This run uses the IHP SG13G2 PDK with a modified .lib file. The gates' delay, capacitance and power values were changed, so the results differ from those of the original IHP SG13G2. The other PDK files (.lef, .gds, wire RC) are unchanged.

--- config.mk ---
export PLATFORM = ihp-sg13g2
export DESIGN_NAME = pipe_stage_reg
export DESIGN_NICKNAME = d
export VERILOG_FILES = /design/src/rtl/pipe_pkg.sv /design/src/rtl/sat_counter.sv /design/src/rtl/pipe_stage_reg.sv
export SDC_FILE = /design/constraint.sdc
export NUM_CORES = 1
export LEC_CHECK = 0
export ABC_CLOCK_PERIOD_IN_PS = 9300
export BUFFER_PORTS_ARGS = -buffer_cell sg13g2_buf_2
export CAP_MARGIN = 25
export CORE_AREA = 20 20 248 251
export CTS_CLUSTER_DIAMETER = 30
export DETAILED_ROUTE_END_ITERATION = 7
export DIE_AREA = 0 0 268 271
export LIB_FILES = /design/modified/sg13g2_stdcell_typ_1p20V_25C.lib
export PLACE_DENSITY = 0.87
export SYNTH_ARGS = -nofsm -noshare
export SYNTH_HDL_FRONTEND = slang
export SYNTH_HIERARCHICAL = 1
export SYNTH_SLANG_ARGS = --single-unit
--- constraint.sdc ---
create_clock -name clk -period 9.3 [get_ports clk]
set_input_delay 0.465 -clock clk [delete_from_list [all_inputs] [get_ports clk]]
set_output_delay 0.465 -clock clk [all_outputs]
set_load 0.01 [all_outputs]
--- src/rtl/pipe_pkg.sv ---
// Shared pipeline definitions: stall vector layout, stage indices and the per-stage latch action.
package pipe_pkg;

  localparam int unsigned STALL_W = 6;

  localparam int unsigned STG_IF   = 0;
  localparam int unsigned STG_ID   = 1;
  localparam int unsigned STG_EX   = 2;
  localparam int unsigned STG_MEM  = 3;
  localparam int unsigned STG_WB   = 4;
  localparam int unsigned STG_CTRL = 5;

  typedef enum logic [1:0] {
    FLUSH,
    LOAD,
    BUBBLE,
    HOLD
  } stage_act_e;

  // Priority: flush, then upstream free, then downstream free, otherwise hold.
  function automatic stage_act_e decode_act(logic flush, logic up_stall, logic dn_stall);
    if (flush) begin
      return FLUSH;
    end else if (!up_stall) begin
      return LOAD;
    end else if (!dn_stall) begin
      return BUBBLE;
    end else begin
      return HOLD;
    end
  endfunction

endpackage

--- src/rtl/sat_counter.sv ---
// Saturating up-counter with synchronous clear (clear beats increment) and async reset.
module sat_counter #(
  parameter int unsigned W = 32
) (
  input  logic         clk,
  input  logic         rst,
  input  logic         clr,
  input  logic         inc,
  output logic [W-1:0] q
);

  logic [W-1:0] q_q;
  logic [W-1:0] q_d;

  always_comb begin
    q_d = q_q;
    if (clr) begin
      q_d = '0;
    end else if (inc && (q_q != {W{1'b1}})) begin
      q_d = q_q + W'(1);
    end
  end

  always_ff @(posedge clk or posedge rst) begin
    if (rst) begin
      q_q <= '0;
    end else begin
      q_q <= q_d;
    end
  end

  assign q = q_q;

endmodule

--- src/rtl/pipe_stage_reg.sv ---
// Generic latch between pipeline stage STAGE and STAGE+1 with valid bit, multi-cycle scratch
// loop-back and saturating bubble/hold statistics.
module pipe_stage_reg
  import pipe_pkg::*;
#(
  parameter int unsigned PAYLOAD_W = 200,
  parameter int unsigned AUX_W     = 66,
  parameter int unsigned STAGE     = 3,
  parameter int unsigned CNT_W     = 32,
  parameter int unsigned MC_W      = 4
) (
  input  logic                 clk,
  input  logic                 rst,
  input  logic [STALL_W-1:0]   stall,
  input  logic                 flush,
  input  logic                 perf_clr,
  input  logic                 in_valid,
  input  logic [PAYLOAD_W-1:0] in_payload,
  input  logic [AUX_W-1:0]     aux_i,
  output logic                 out_valid,
  output logic [PAYLOAD_W-1:0] out_payload,
  output logic [AUX_W-1:0]     aux_o,
  output logic [MC_W-1:0]      mc_cycles,
  output logic [CNT_W-1:0]     cnt_bubble,
  output logic [CNT_W-1:0]     cnt_hold
);

  if (STAGE > STALL_W - 2) begin : g_stage_check
    $error("pipe_stage_reg: STAGE must not exceed STALL_W-2");
  end

  stage_act_e act;

  logic                 valid_q, valid_d;
  logic [PAYLOAD_W-1:0] payload_q, payload_d;
  logic [AUX_W-1:0]     aux_q, aux_d;

  // Only the upstream and downstream bits matter; the rest are deliberately ignored.
  logic unused_stall;
  assign unused_stall = ^stall;

  always_comb begin
    act = decode_act(flush, stall[STAGE], stall[STAGE+1]);
  end

  always_comb begin
    valid_d   = valid_q;
    payload_d = payload_q;
    aux_d     = '0;
    unique case (act)
      FLUSH: begin
        valid_d   = 1'b0;
        payload_d = '0;
      end
      LOAD: begin
        valid_d   = in_valid;
        payload_d = in_payload;
      end
      BUBBLE: begin
        valid_d   = 1'b0;
        payload_d = '0;
        aux_d     = aux_i;
      end
      HOLD: begin
        // Payload and valid are held; scratch is only live right after a bubble.
      end
      default: begin
        valid_d   = 1'b0;
        payload_d = '0;
      end
    endcase
  end

  always_ff @(posedge clk or posedge rst) begin
    if (rst) begin
      valid_q   <= 1'b0;
      payload_q <= '0;
      aux_q     <= '0;
    end else begin
      valid_q   <= valid_d;
      payload_q <= payload_d;
      aux_q     <= aux_d;
    end
  end

  assign out_valid   = valid_q;
  assign out_payload = payload_q;
  assign aux_o       = aux_q;

  logic act_bubble, act_hold, mc_clr;
  assign act_bubble = (act == BUBBLE);
  assign act_hold   = (act == HOLD);
  assign mc_clr     = (act == FLUSH) || (act == LOAD);

  sat_counter #(
    .W(MC_W)
  ) u_mc_cycles (
    .clk(clk),
    .rst(rst),
    .clr(mc_clr),
    .inc(act_bubble),
    .q  (mc_cycles)
  );

  sat_counter #(
    .W(CNT_W)
  ) u_cnt_bubble (
    .clk(clk),
    .rst(rst),
    .clr(perf_clr),
    .inc(act_bubble),
    .q  (cnt_bubble)
  );

  sat_counter #(
    .W(CNT_W)
  ) u_cnt_hold (
    .clk(clk),
    .rst(rst),
    .clr(perf_clr),
    .inc(act_hold),
    .q  (cnt_hold)
  );

endmodule

--- ihp-sg13g2_excerpts/config.mk ---
# Excerpt of ihp-sg13g2/config.mk
# The design's config.mk overrides what is set with ?=.
export DONT_USE_CELLS += \
sg13g2_lgcp_1 \
sg13g2_sighold \
sg13g2_slgcp_1 \
sg13g2_dfrbp_2
export IO_PLACER_V ?= Metal2
export IO_PLACER_H ?= Metal3
export MIN_ROUTING_LAYER    ?= Metal2
export MAX_ROUTING_LAYER    ?= Metal5
--- ihp-sg13g2_excerpts/tech.lef ---
# Excerpt of ihp-sg13g2/lef/sg13g2_tech.lef
LAYER Metal1
  TYPE ROUTING ;
  DIRECTION HORIZONTAL ;
  PITCH 0.42 ;
  WIDTH 0.16 ;
END Metal1
LAYER Metal2
  TYPE ROUTING ;
  DIRECTION VERTICAL ;
  PITCH 0.48 ;
  WIDTH 0.20 ;
END Metal2
LAYER Metal3
  TYPE ROUTING ;
  DIRECTION HORIZONTAL ;
  PITCH 0.42 ;
  WIDTH 0.20 ;
END Metal3
LAYER Metal4
  TYPE ROUTING ;
  DIRECTION VERTICAL ;
  PITCH 0.48 ;
  WIDTH 0.20 ;
END Metal4
LAYER Metal5
  TYPE ROUTING ;
  DIRECTION HORIZONTAL ;
  PITCH 0.42 ;
  WIDTH 0.20 ;
END Metal5
# Excerpt of ihp-sg13g2/lef/sg13g2_stdcell.lef
SITE CoreSite
  CLASS CORE ;
  SIZE 0.48 BY 3.78 ;
END CoreSite
--- ihp-sg13g2_excerpts/setRC.tcl ---
# Excerpt of ihp-sg13g2/setRC.tcl
# kohm/um and pF/um, for estimates until the routed wires are extracted.
set_layer_rc -layer Metal2 -resistance 2.53519E-03 -capacitance 1.69121E-04
set_layer_rc -layer Metal3 -resistance 1.54329E-03 -capacitance 1.82832E-04
set_layer_rc -layer Metal4 -resistance 6.31424E-04 -capacitance 1.66454E-04
set_layer_rc -layer Metal5 -resistance 6.84051E-04 -capacitance 8.57431E-05
set_wire_rc -signal -resistance 2.07259E-03 -capacitance 1.73072E-04
set_wire_rc -clock -resistance 2.48603E-03 -capacitance 1.44812E-04
--- ihp-sg13g2_excerpts/modified/cells.lib ---
/* modified .lib (not the original values) */
/* Excerpt of the modified library that the flow read. It holds, for a selection of cell families,
   the type with the most instances after synthesis of run 1. Some cells of the worst setup path
   after layout of run 1 are included. Some of that path's arcs have their delay table, with only
   the index points near the path's slews and loads. Of an arc's conditions, only those that set its
   delay on the path are kept. Further tables are examples, with their first few index points only.
   Everything else is left out. */
/* /design/modified/sg13g2_stdcell_typ_1p20V_25C.lib (modified) */
library (sg13g2_stdcell_typ_1p20V_25C) {
  delay_model : table_lookup;
  capacitive_load_unit (1,pf);
  leakage_power_unit : "1pW";
  time_unit : "1ns";
  voltage_unit : "1V";
  nom_voltage : 1.2;
  power_lut_template (POWER_7x7ds1) {
    variable_1 : input_transition_time;
    variable_2 : total_output_net_capacitance;
  }
  lu_table_template (TIMING_DELAY_7x7ds1) {
    variable_1 : input_net_transition;
    variable_2 : total_output_net_capacitance;
  }
  power_lut_template (passive_POWER_7x1ds1) {
    variable_1 : input_transition_time;
  }
  cell (sg13g2_a21oi_1) {
    area : 9.072;
    cell_leakage_power : 95.0159;
    pin (Y) {
      direction : "output";
      function : "!((A1*A2)+B1)";
      max_capacitance : 0.3;
      timing () {
        related_pin : "A1";
        timing_sense : negative_unate;
        timing_type : combinational;
        cell_rise (TIMING_DELAY_7x7ds1) {
          index_1 ("0.0186, 0.0966");
          index_2 ("0.001, 0.0234, 0.039");
          values ( \
            "0.0680198, 0.259119, 0.389667", \
            "0.105339, 0.306185, 0.437348" \
          );
        }
      }
      internal_power () {
        related_pin : "B1";
        rise_power (POWER_7x7ds1) {
          index_1 ("0.0186, 0.0966");
          index_2 ("0.001, 0.0234");
          values ( \
            "0.00182997, 0.00219508", \
            "0.00178146, 0.00199201" \
          );
        }
      }
    }
    pin (A1) {
      direction : "input";
      capacitance : 0.00325503;
    }
    pin (A2) {
      direction : "input";
      capacitance : 0.00329345;
    }
    pin (B1) {
      direction : "input";
      capacitance : 0.00310855;
    }
  }
  cell (sg13g2_and4_1) {
    area : 14.5152;
    cell_leakage_power : 109.374;
    pin (X) {
      direction : "output";
      function : "(A*B*C*D)";
      max_capacitance : 0.3;
      timing () {
        related_pin : "A";
        timing_sense : positive_unate;
        timing_type : combinational;
        cell_rise (TIMING_DELAY_7x7ds1) {
          index_1 ("0.0186, 0.0966, 0.174");
          index_2 ("0.001, 0.0234");
          values ( \
            "0.108094, 0.186817", \
            "0.136667, 0.216042", \
            "0.160004, 0.24025" \
          );
        }
      }
    }
    pin (A) {
      direction : "input";
      capacitance : 0.00296221;
    }
    pin (B) {
      direction : "input";
      capacitance : 0.00311974;
    }
    pin (C) {
      direction : "input";
      capacitance : 0.00311399;
    }
    pin (D) {
      direction : "input";
      capacitance : 0.00312394;
    }
  }
  cell (sg13g2_buf_1) {
    area : 7.2576;
    pin (X) {
      direction : "output";
      function : "A";
      max_capacitance : 0.3;
      timing () {
        related_pin : "A";
        timing_sense : positive_unate;
        timing_type : combinational;
        cell_fall (TIMING_DELAY_7x7ds1) {
          index_1 ("0.3294, 0.6408");
          index_2 ("0.0234, 0.039, 0.0648");
          values ( \
            "0.18486, 0.218074, 0.272849", \
            "0.225408, 0.258657, 0.313301" \
          );
        }
      }
    }
    pin (A) {
      direction : "input";
      capacitance : 0.00337245;
    }
  }
  cell (sg13g2_buf_8) {
    area : 23.5872;
    cell_leakage_power : 678.836;
    pin (X) {
      direction : "output";
      function : "A";
      max_capacitance : 2.4;
    }
    pin (A) {
      direction : "input";
      capacitance : 0.012763;
    }
  }
  cell (sg13g2_dfrbpq_1) {
    area : 48.9888;
    cell_leakage_power : 694.302;
    pin (Q) {
      direction : "output";
      function : "IQ";
      max_capacitance : 0.3;
      timing () {
        related_pin : "CLK";
        timing_sense : non_unate;
        timing_type : rising_edge;
        cell_rise (TIMING_DELAY_7x7ds1) {
          index_1 ("0.0186, 0.0966");
          index_2 ("0.001, 0.0234, 0.039");
          values ( \
            "0.259478, 0.367783, 0.439688", \
            "0.321846, 0.431105, 0.503202" \
          );
        }
      }
    }
    pin (CLK) {
      direction : "input";
      capacitance : 0.00307434;
      internal_power () {
        rise_power (passive_POWER_7x1ds1) {
          index_1 ("0.0186, 0.0966, 0.174");
          values ( \
            "0.00938978, 0.00906142, 0.00908386" \
          );
        }
      }
    }
    pin (D) {
      direction : "input";
      capacitance : 0.00157578;
    }
    pin (RESET_B) {
      direction : "input";
      capacitance : 0.00564619;
    }
    ff (IQ,IQN) {
      clear : "RESET_B'";
      clocked_on : "CLK";
      next_state : "D";
    }
  }
  cell (sg13g2_inv_1) {
    area : 5.4432;
    cell_leakage_power : 67.4134;
    pin (Y) {
      direction : "output";
      function : "!(A)";
      max_capacitance : 0.3;
      timing () {
        related_pin : "A";
        timing_sense : negative_unate;
        timing_type : combinational;
        cell_rise (TIMING_DELAY_7x7ds1) {
          index_1 ("0.0186, 0.0966, 0.174");
          index_2 ("0.001, 0.0234, 0.039");
          values ( \
            "0.0176856, 0.0730113, 0.110198", \
            "0.0342567, 0.109546, 0.148214", \
            "0.042535, 0.138486, 0.181664" \
          );
        }
      }
    }
    pin (A) {
      direction : "input";
      capacitance : 0.00286745;
    }
  }
  cell (sg13g2_mux2_1) {
    area : 18.144;
    cell_leakage_power : 229.095;
    pin (X) {
      direction : "output";
      function : "(!S*A0)+(S*A1)";
      max_capacitance : 0.3;
      timing () {
        related_pin : "S";
        timing_sense : negative_unate;
        timing_type : combinational;
        when : "(A0 * !A1)";
        cell_fall (TIMING_DELAY_7x7ds1) {
          index_1 ("0.174, 0.3294, 0.6408");
          index_2 ("0.001, 0.0234, 0.039");
          values ( \
            "0.231919, 0.310984, 0.354661", \
            "0.268538, 0.347716, 0.391273", \
            "0.3221, 0.401306, 0.444978" \
          );
        }
      }
    }
    pin (A0) {
      direction : "input";
      capacitance : 0.00400399;
    }
    pin (A1) {
      direction : "input";
      capacitance : 0.00415384;
    }
    pin (S) {
      direction : "input";
      capacitance : 0.00727245;
    }
  }
  cell (sg13g2_nand2b_1) {
    area : 9.072;
    pin (Y) {
      direction : "output";
      function : "!(!A_N*B)";
      max_capacitance : 0.3;
      timing () {
        related_pin : "A_N";
        timing_sense : positive_unate;
        timing_type : combinational;
        cell_fall (TIMING_DELAY_7x7ds1) {
          index_1 ("0.0186, 0.0966");
          index_2 ("0.0234, 0.039, 0.0648");
          values ( \
            "0.209466, 0.29405, 0.433673", \
            "0.252763, 0.33755, 0.477333" \
          );
        }
      }
    }
    pin (A_N) {
      direction : "input";
      capacitance : 0.00237671;
    }
    pin (B) {
      direction : "input";
      capacitance : 0.00320689;
    }
  }
  cell (sg13g2_nand3_1) {
    area : 9.072;
    cell_leakage_power : 60.1575;
    pin (Y) {
      direction : "output";
      function : "!(A*B*C)";
      max_capacitance : 0.3;
      internal_power () {
        related_pin : "C";
        rise_power (POWER_7x7ds1) {
          index_1 ("0.0186, 0.0966");
          index_2 ("0.001, 0.0234, 0.039");
          values ( \
            "0.00181613, 0.00182533, 0.00179474", \
            "0.00165218, 0.00174294, 0.00173846" \
          );
        }
      }
    }
    pin (A) {
      direction : "input";
      capacitance : 0.00305256;
    }
    pin (B) {
      direction : "input";
      capacitance : 0.00319006;
    }
    pin (C) {
      direction : "input";
      capacitance : 0.00315792;
    }
  }
  cell (sg13g2_nand4_1) {
    area : 10.8864;
    pin (Y) {
      direction : "output";
      function : "!(A*B*C*D)";
      max_capacitance : 0.3;
      timing () {
        related_pin : "D";
        timing_sense : negative_unate;
        timing_type : combinational;
        cell_fall (TIMING_DELAY_7x7ds1) {
          index_1 ("0.0966, 0.174, 0.3294");
          index_2 ("0.001, 0.0234, 0.039, 0.0648");
          values ( \
            "0.143608, 0.38278, 0.545021, 0.812852", \
            "0.16698, 0.413736, 0.576687, 0.844477", \
            "0.201287, 0.4673, 0.634348, 0.90411" \
          );
        }
      }
    }
    pin (A) {
      direction : "input";
      capacitance : 0.00304329;
    }
    pin (B) {
      direction : "input";
      capacitance : 0.00319096;
    }
    pin (C) {
      direction : "input";
      capacitance : 0.00321081;
    }
    pin (D) {
      direction : "input";
      capacitance : 0.0031793;
    }
  }
  cell (sg13g2_nor2_1) {
    area : 7.2576;
    pin (Y) {
      direction : "output";
      function : "!(A+B)";
      max_capacitance : 0.3;
      timing () {
        related_pin : "B";
        timing_sense : negative_unate;
        timing_type : combinational;
        cell_rise (TIMING_DELAY_7x7ds1) {
          index_1 ("0.0966, 0.174, 0.3294");
          index_2 ("0.001, 0.0234, 0.039");
          values ( \
            "0.0612342, 0.213347, 0.30805", \
            "0.0742079, 0.248271, 0.344325", \
            "0.0919134, 0.309609, 0.415594" \
          );
        }
      }
    }
    pin (A) {
      direction : "input";
      capacitance : 0.00374004;
    }
    pin (B) {
      direction : "input";
      capacitance : 0.00359044;
    }
  }
  cell (sg13g2_nor3_1) {
    area : 9.072;
    cell_leakage_power : 99.8383;
    pin (Y) {
      direction : "output";
      function : "!(A+B+C)";
      max_capacitance : 0.3;
    }
    pin (A) {
      direction : "input";
      capacitance : 0.00370351;
    }
    pin (B) {
      direction : "input";
      capacitance : 0.00371738;
    }
    pin (C) {
      direction : "input";
      capacitance : 0.00356547;
    }
  }
  cell (sg13g2_o21ai_1) {
    area : 9.072;
    cell_leakage_power : 155.767;
    pin (Y) {
      direction : "output";
      function : "!((A1+A2)*B1)";
      max_capacitance : 0.3;
      timing () {
        related_pin : "A1";
        timing_sense : negative_unate;
        timing_type : combinational;
        cell_rise (TIMING_DELAY_7x7ds1) {
          index_1 ("0.0186, 0.0966, 0.174");
          index_2 ("0.001, 0.0234, 0.039");
          values ( \
            "0.0755309, 0.252699, 0.374012", \
            "0.107744, 0.289316, 0.410949", \
            "0.128689, 0.320654, 0.442733" \
          );
        }
      }
    }
    pin (A1) {
      direction : "input";
      capacitance : 0.00407958;
    }
    pin (A2) {
      direction : "input";
      capacitance : 0.00404213;
    }
    pin (B1) {
      direction : "input";
      capacitance : 0.00388365;
    }
  }
  cell (sg13g2_or3_1) {
    area : 12.7008;
    cell_leakage_power : 86.5653;
    pin (X) {
      direction : "output";
      function : "(A+B+C)";
      max_capacitance : 0.3;
      timing () {
        related_pin : "A";
        timing_sense : positive_unate;
        timing_type : combinational;
        cell_rise (TIMING_DELAY_7x7ds1) {
          index_1 ("0.0186, 0.0966");
          index_2 ("0.001, 0.0234, 0.039");
          values ( \
            "0.100062, 0.204905, 0.272656", \
            "0.163435, 0.268889, 0.336578" \
          );
        }
      }
    }
    pin (A) {
      direction : "input";
      capacitance : 0.00350221;
    }
    pin (B) {
      direction : "input";
      capacitance : 0.0034123;
    }
    pin (C) {
      direction : "input";
      capacitance : 0.00324416;
    }
  }
  cell (sg13g2_xnor2_1) {
    area : 14.5152;
    cell_leakage_power : 225.93;
    pin (Y) {
      direction : "output";
      function : "!(A^B)";
      max_capacitance : 0.3;
      timing () {
        related_pin : "A";
        timing_sense : non_unate;
        timing_type : combinational;
        cell_rise (TIMING_DELAY_7x7ds1) {
          index_1 ("0.0186, 0.0966, 0.174");
          index_2 ("0.001, 0.0234, 0.039");
          values ( \
            "0.0467806, 0.160317, 0.237658", \
            "0.0704665, 0.187981, 0.265636", \
            "0.0851806, 0.211876, 0.290201" \
          );
        }
      }
    }
    pin (A) {
      direction : "input";
      capacitance : 0.00781429;
    }
    pin (B) {
      direction : "input";
      capacitance : 0.00707275;
    }
  }
}
Results with the modified .lib:
=== Cells and area after synthesis of run 1, for the excerpt's cell types ===
{| class="wikitable"
|+ Cells by type
! library cell !! count !! area (um^2)
|-
| dfrbpq_1 || 335 || 16411.2
|-
| a21oi_1 || 237 || 2150.1
|-
| nand3_1 || 228 || 2068.4
|-
| nand2b_1 || 205 || 1859.8
|-
| inv_1 || 93 || 506.2
|-
| nor3_1 || 80 || 725.8
|-
| buf_8 || 41 || 967.1
|-
| o21ai_1 || 40 || 362.9
|-
| buf_1 || 39 || 283.0
|-
| nor2_1 || 37 || 268.5
|-
| nand4_1 || 22 || 239.5
|-
| or3_1 || 20 || 254.0
|-
| mux2_1 || 8 || 145.2
|-
| and4_1 || 8 || 116.1
|-
| xnor2_1 || 6 || 87.1
|-
| other types (15) || 145 || 1816.2
|-
| total || 1544 || 28261.1
|}

=== Worst setup path after layout of run 1, arc by arc ===
Extracted parasitics: loads include the wires, and delays are computed at the effective capacitance, not at the whole load.

* Path type: in2reg
* Arrival at the input port: 0.4650 ns

{| class="wikitable"
|+ Arc by arc
! library cell !! pins !! edges !! wire delay to the input (ns) !! slew at the input (ns) !! fanout !! output load (pF) !! arc delay (ns)
|-
| buf_2 || A to X || fall to fall || 0.0002 || 0.0005 || 6 || 0.0296 || 0.0860
|-
| nand2b_1 || A_N to Y || fall to fall || 0.0005 || 0.0538 || 5 || 0.0617 || 0.4351
|-
| buf_1 || A to X || fall to fall || 0.0010 || 0.4683 || 6 || 0.0302 || 0.2173
|-
| nor2_1 || B to Y || fall to rise || 0.0002 || 0.0988 || 5 || 0.0257 || 0.2281
|-
| nand4_1 || D to Y || rise to fall || 0.0004 || 0.2356 || 2 || 0.0173 || 0.3656
|-
| nor4_2 || B to Y || fall to rise || 0.0002 || 0.3263 || 4 || 0.0200 || 0.3086
|-
| nand4_1 || D to Y || rise to fall || 0.0004 || 0.2857 || 6 || 0.0304 || 0.5257
|-
| nor4_1 || D to Y || fall to rise || 0.0007 || 0.4769 || 1 || 0.0111 || 0.3287
|-
| mux2_1 || S to X || rise to fall || 0.0002 || 0.3033 || 1 || 0.0025 || 0.2678
|}

* Arrival time: 3.2316 ns
* Required time: 9.5415 ns
* Slack: 6.3100 ns

Results with the modified .lib:
==> results.cfg, run 1 <==
[run_status]
status = finished with violations
violations = max-fanout violations

[clocking]
ctsHoldBuffers = 0
clock_path_buffers = 3
cts_root_buffer = buf_8
clk_pin_slew_ns = 0.02
htreeDepth = 4
cts_setup_buffers = 0
cts_buffers = 105
clock-sinks = 335
cts_resized = 0
clock_latency_ns = 0.45
cts_tree = done

[synth]
ys_warn_count = 6
synth_seq_cells = 335
ys_seq_area_frac = 0.581
synth_top_cell_area_share = 0.581
synth_top_cell_by_area = dfrbpq_1
syn_inst = 1544
synthFlopType = dfrbpq_1
yosysUniqueCellTypes = 30
synthTopCellsByArea = dfrbpq_1 58%, a21oi_1 7.6%, nand3_1 7.3%
syn-num-nets = 1821
syn_avg_cell_area_um2 = 18.3
syn_area_mm2 = 0.0283

[power]
p_per_area_mw_per_mm2 = 122
p_leak_uw = 1.30
peakVddDrop_mv = 3.49

[setup_path]
r2r-end = u_cnt_bubble/q[25]
worstPathRequired_ns = 9.54
r2r_slack_ns = 6.47
worstRegToRegCells = 5
start_kind = input port
crit_arrival_ns = 3.23
crit_type = input port to flop
critical_path_peak_fanout = 6
timing.rr.start = u_cnt_bubble/q[5]
endpoint_kind = flop

[global_routing]
grt_overflow_total = 0
grt_pass1_wl_um = 128000
grt_use_total = 0.154
grt_antenna_before_repair = 0
grt_max_degree = 17
grt_pass1_vias = 15500

[hold_path]
min_to = aux_o[18]
holdCritStartpoint = aux_i[18]
whs_path_depth = 3
hold_class = input port to flop

[placed_design]
io_buffers = 607
dp_hpwl_um = 62200
dpl_worst_slack_ns = 5.87
gp_congestion = 0.643

[floorplan]
dieArea_mm2 = 0.0726
die_w_um = 268
io_pins = 612
core_mm2 = 0.0516
die_y_um = 271
rows = 60
n_tap_cell = 0
start_util = 0.548

[route]
drt-initial-drc-count = 1390
drt_pass1_iterations = 5
drt-total-wl_um = 89400
vias = 16200
viasPerCell = 6.69
antenna_left = 0
wire_per_inst_um = 36.8
drcViolationCount = 0

[timing]
setup_viol = 0
timing.final.max_slew_violations = 0
rsz0062_at_grt = false
fin_tns_setup_ns = 0
fmax_mhz = 334
final_hold_viol_count = 0
fin_ws_ns = 6.31
skew_ns = 0.0133
worst_pin_slew_ns = 0.589
drv_fanout = 1
slew_headroom = 0.765
period_share = 0.322
post-route-min-period_ns = 2.99

[finish]
multiInputGateArea_mm2 = 0.00936
drive_gt1_frac = 0.324
num-fill-cells = 1726
layout.nets = 2631
final-seq-area_mm2 = 0.0164
num_antenna_cells = 0
area_growth_pct = 38.7

[flow_run]
cap_violations = 0
-- through the flow --
step / cell area [µm²] / power, µW / util / std cells / hold WS, ns
2_1_floorplan: 28300 / 1870 / - / 1544 / 0.495
3_3_place_gp: 33400 / 1950 / 0.647 / 2247 / 0.482
3_5_place_dp: 33400 / 1950 / 0.647 / 2247 / 0.484
4_1_cts: 39200 / 4790 / 0.760 / 2426 / 0.130
5_1_grt: 39200 / 4870 / 0.760 / 2426 / 0.0959
6_report: 39200 / 4800 / 0.760 / 2426 / 0.173
-- worst max-delay path, cell delays in order --
cell and delay [ns]:
buf_2 0.09, nand2b_1 0.44, buf_1 0.22, nor2_1 0.23, nand4_1 0.37, nor4_2 0.31
nand4_1 0.53, nor4_1 0.33, mux2_1 0.27
-- report_power, final --
part           internal (µW)  switching (µW)
sequential              1710            20.1
clock                   1970             872
combinational           90.6             143
-- sequential cells by signal, summed over array words and instances, names as in the netlist --
signal          flops
aux_o              66
out_valid           1
u_cnt_bubble/q     32
out_payload       200
u_mc_cycles/q       4
u_cnt_hold/q       32
-- worst max-delay path by stage --
stage | slack, ns | endpoint | from | cells after the start
finish | 6.31 | u_cnt_hold/q[25] | flush | 9
global route | 6.11 | u_cnt_hold/q[25] | stall[3] | 9
CTS | 6.36 | u_cnt_hold/q[25] | stall[3] | 9
detailed placement | 5.87 | u_cnt_hold/q[25] | flush | 9
global placement | 5.94 | u_cnt_hold/q[25] | flush | 9
floorplan | 3.72 | aux_o[0] | rst | 1
-- metal layers --
metal | track usage | routed length (µm)
Metal2 | 0.396 | 44400
Metal3 | 0.227 | 37600
Metal4 | 0.0105 | 6860
Metal5 | 0.000845 | 503
-- placed cells by master, fill, tap and decap left out, types with 13 or more instances in the layout --
cell type	n
inv_4	13
o21ai_1	40
nor3_1	80
nand4_1	22
a21oi_1	237
buf_1	235
nor2b_1	18
nand2_1	27
inv_2	29
or3_1	20
inv_1	93
nand2b_1	205
nor2_1	37
buf_16	112
buf_2	607
nand3_1	228
dfrbpq_1	335
-- synth_stat cells, types with 12 or more instances --
library cell	instances
nand2_1	27
or4_1	12
nand3_1	228
buf_4	31
nand2b_1	205
or3_1	20
buf_8	41
inv_1	93
nor2b_1	18
buf_1	39
o21ai_1	40
nor3_1	80
dfrbpq_1	335
a21oi_1	237
nand4_1	22
nor2_1	37
-- logic make-up after synthesis --
family,synth area share
AO/OA/AOI/OAI,0.0899
buffers and inverters,0.0880
multiplexers,0.00514
XOR/XNOR,0.00308
AND/OR/NAND/NOR,0.233
flip-flops,0.581
-- area by class of cell --
type                            count  share of cell area
Sequential cell                   335               0.419
Multi-Input combinational cell    990               0.239
Timing Repair Buffer              829               0.182
Inverter                           93              0.0129
Clock buffer                      137               0.139
Clock inverter                     42             0.00898
Power figures use the tool's default switching activity.
==> run 2: changes to the inputs <==
--- a/config.mk
+++ b/config.mk
@@ -5,15 +5,15 @@
 export SDC_FILE = /design/constraint.sdc
 export NUM_CORES = 1
 export LEC_CHECK = 0
-export ABC_CLOCK_PERIOD_IN_PS = 9300
+export ABC_CLOCK_PERIOD_IN_PS = 2900
 export BUFFER_PORTS_ARGS = -buffer_cell sg13g2_buf_2
 export CAP_MARGIN = 25
-export CORE_AREA = 20 20 248 251
+export CORE_AREA = 20 20 257 260
 export CTS_CLUSTER_DIAMETER = 30
 export DETAILED_ROUTE_END_ITERATION = 7
-export DIE_AREA = 0 0 268 271
+export DIE_AREA = 0 0 277 280
 export LIB_FILES = /design/modified/sg13g2_stdcell_typ_1p20V_25C.lib
-export PLACE_DENSITY = 0.87
+export PLACE_DENSITY = 0.82
 export SYNTH_ARGS = -nofsm -noshare
 export SYNTH_HDL_FRONTEND = slang
 export SYNTH_HIERARCHICAL = 1
==> constraint.sdc (replaced) <==
create_clock -name clk -period 2.9 [get_ports clk]
set_input_delay 0.145 -clock clk [delete_from_list [all_inputs] [get_ports clk]]
set_output_delay 0.145 -clock clk [all_outputs]
set_load 0.01 [all_outputs]
Results with the modified .lib:
==> run 2 against run 1 <==
Against the previous run:
- the run still ends with max-fanout violations unresolved
- worst hold slack got worse by 0.10 ns
- sequential cell count stayed put
- combinational power increased to 4.6 times the previous value
- utilization increased by 2.9 points
- clock skew shrank 0.0033 ns
- via count up 17%
- sequential share of layout area decreased by 4.3 points
- sequential power grew to 3.2 times the previous value
- die area grew 6.8%
- wire length rose by 27%
- first-iteration DRC count is 55% higher
- total power rose to 3.3 times the previous value
==> results.cfg, run 2 (synthesis results as in run 1) <==
[run_status]
status = finished with violations
violations = max-fanout violations

[timing]
skew_ns = 0.0100
fin_tns_setup_ns = 0
timing.final.max_slew_violations = 0
fmax_mhz = 394
rsz0062_at_grt = false
post-route-min-period_ns = 2.54
drv_fanout = 1
setup_viol = 0
slew_headroom = 0.821
period_share = 0.876
worst_pin_slew_ns = 0.449
fin_ws_ns = 0.359
final_hold_viol_count = 0

[hold_path]
hold_class = input port to flop

[clocking]
clk_pin_slew_ns = 0.03
cts_tree = done
cts_root_buffer = buf_8
clock_path_buffers = 3
htreeDepth = 4
cts_buffers = 106
clock-sinks = 335
ctsHoldBuffers = 263
clock_latency_ns = 0.45
cts_setup_buffers = 0
cts_resized = 0

[power]
total_power_uw = 16000
p_leak_uw = 1.36
p_per_area_mw_per_mm2 = 365
peakVddDrop_mv = 7.45

[floorplan]
rows = 62
dieArea_mm2 = 0.0776
io_pins = 612
die_y_um = 280
start_util = 0.510
core_mm2 = 0.0555
die_w_um = 277
n_tap_cell = 0

[finish]
num_antenna_cells = 0
multiInputGateArea_mm2 = 0.00936
final_common_cell = buf_2
final_cell_mix = 609 x buf_2, 335 x dfrbpq_1, 268 x dlygate4sd3_1
num-fill-cells = 1690
final-seq-area_mm2 = 0.0164
drive_gt1_frac = 0.289
fin_area_mm2 = 0.0437
area_growth_pct = 54.7
largest_register_ff_count = 200
layout.nets = 2918

[placed_design]
io_buffers = 607
dp_hpwl_um = 63200
dpl_cell_area_mm2 = 0.0335
dpl_worst_slack_ns = 0.324
gp_congestion = 0.643

[global_routing]
grt_pass1_vias = 17400
grt_pass1_wl_um = 153000
grt_antenna_before_repair = 0
grt_use_total = 0.176
grt_max_degree = 17
grt_overflow_total = 0

[route]
wire_per_inst_um = 41.9
drcViolationCount = 0
antenna_left = 0
vias = 19000
drt-total-wl_um = 113000
drt_pass1_iterations = 5
wl_metal2_um = 52700
drt-initial-drc-count = 2154
metal4WireLength_um = 15800
viasPerCell = 7.01
dr_wl_metal3_um = 43600

[flow_run]
cap_violations = 0

[setup_path]
r2r_slack_ns = 0.36
crit_arrival_ns = 2.74
endpoint_kind = flop
crit_type = flop to flop
worstPathRequired_ns = 3.10
critical_path_peak_fanout = 7
start_kind = flop
run 2: cell count changes in the layout (fill, tap and decap cells not counted), sizes merged:
cell and change:
dlygate4sd3 +268, buf +23, inv -11
run 2: path summary, 6_finish.rpt:
kind,from,end,cells after the start
setup / recovery,u_cnt_bubble/q[7],u_cnt_bubble/q[28],6
hold / removal,in_payload[100],out_payload[100],3
setup reg to reg,u_cnt_bubble/q[7],u_cnt_bubble/q[28],6
hold reg to reg,out_payload[196],out_payload[196],2
max in group asynchronous,rst,aux_o[12],7
min in group asynchronous,rst,out_payload[124],3
run 2: per-stage QoR:
| step | hold WS (ns) | utilization | std cells |
|---|---|---|---|
| 2_1_floorplan | 0.257 | - | 1544 |
| 3_3_place_gp | 0.318 | 0.605 | 2265 |
| 3_5_place_dp | 0.321 | 0.605 | 2265 |
| 4_1_cts | 0.00415 | 0.787 | 2701 |
| 5_1_grt | 0.0322 | 0.788 | 2706 |
| 6_report | 0.0681 | 0.788 | 2706 |
run 2: per-layer routing:
metal / part of all wire / global-route usage
Metal3: 0.39 / 0.242
Metal5: 0.010 / 0.00150
Metal2: 0.47 / 0.453
Metal4: 0.14 / 0.0354
run 2: final cells by class:
class | count | share of cell area
repair buffers | 1115 | 0.266
multi-input cells | 990 | 0.214
clock inverters | 31 | 0.00639
flip-flops and latches | 335 | 0.375
inverters | 93 | 0.0117
clock buffers | 142 | 0.126
run 2: worst max-delay path, cell delays in order, from the launching register on:
cell and delay [ns]:
dfrbpq_1 0.45, nand4_1 0.39, nor4_2 0.34, buf_1 0.20, nand4_1 0.44, o21ai_1 0.28, a21oi_1 0.19
run 2: where the power goes:
part / switching, µW / total (µW) / internal (µW)
Combinational: 571 / 1070 / 497
Sequential: 80.2 / 5550 / 5470
Clock: 2980 / 9350 / 6370
Total: 3630 / 16000 / 12300
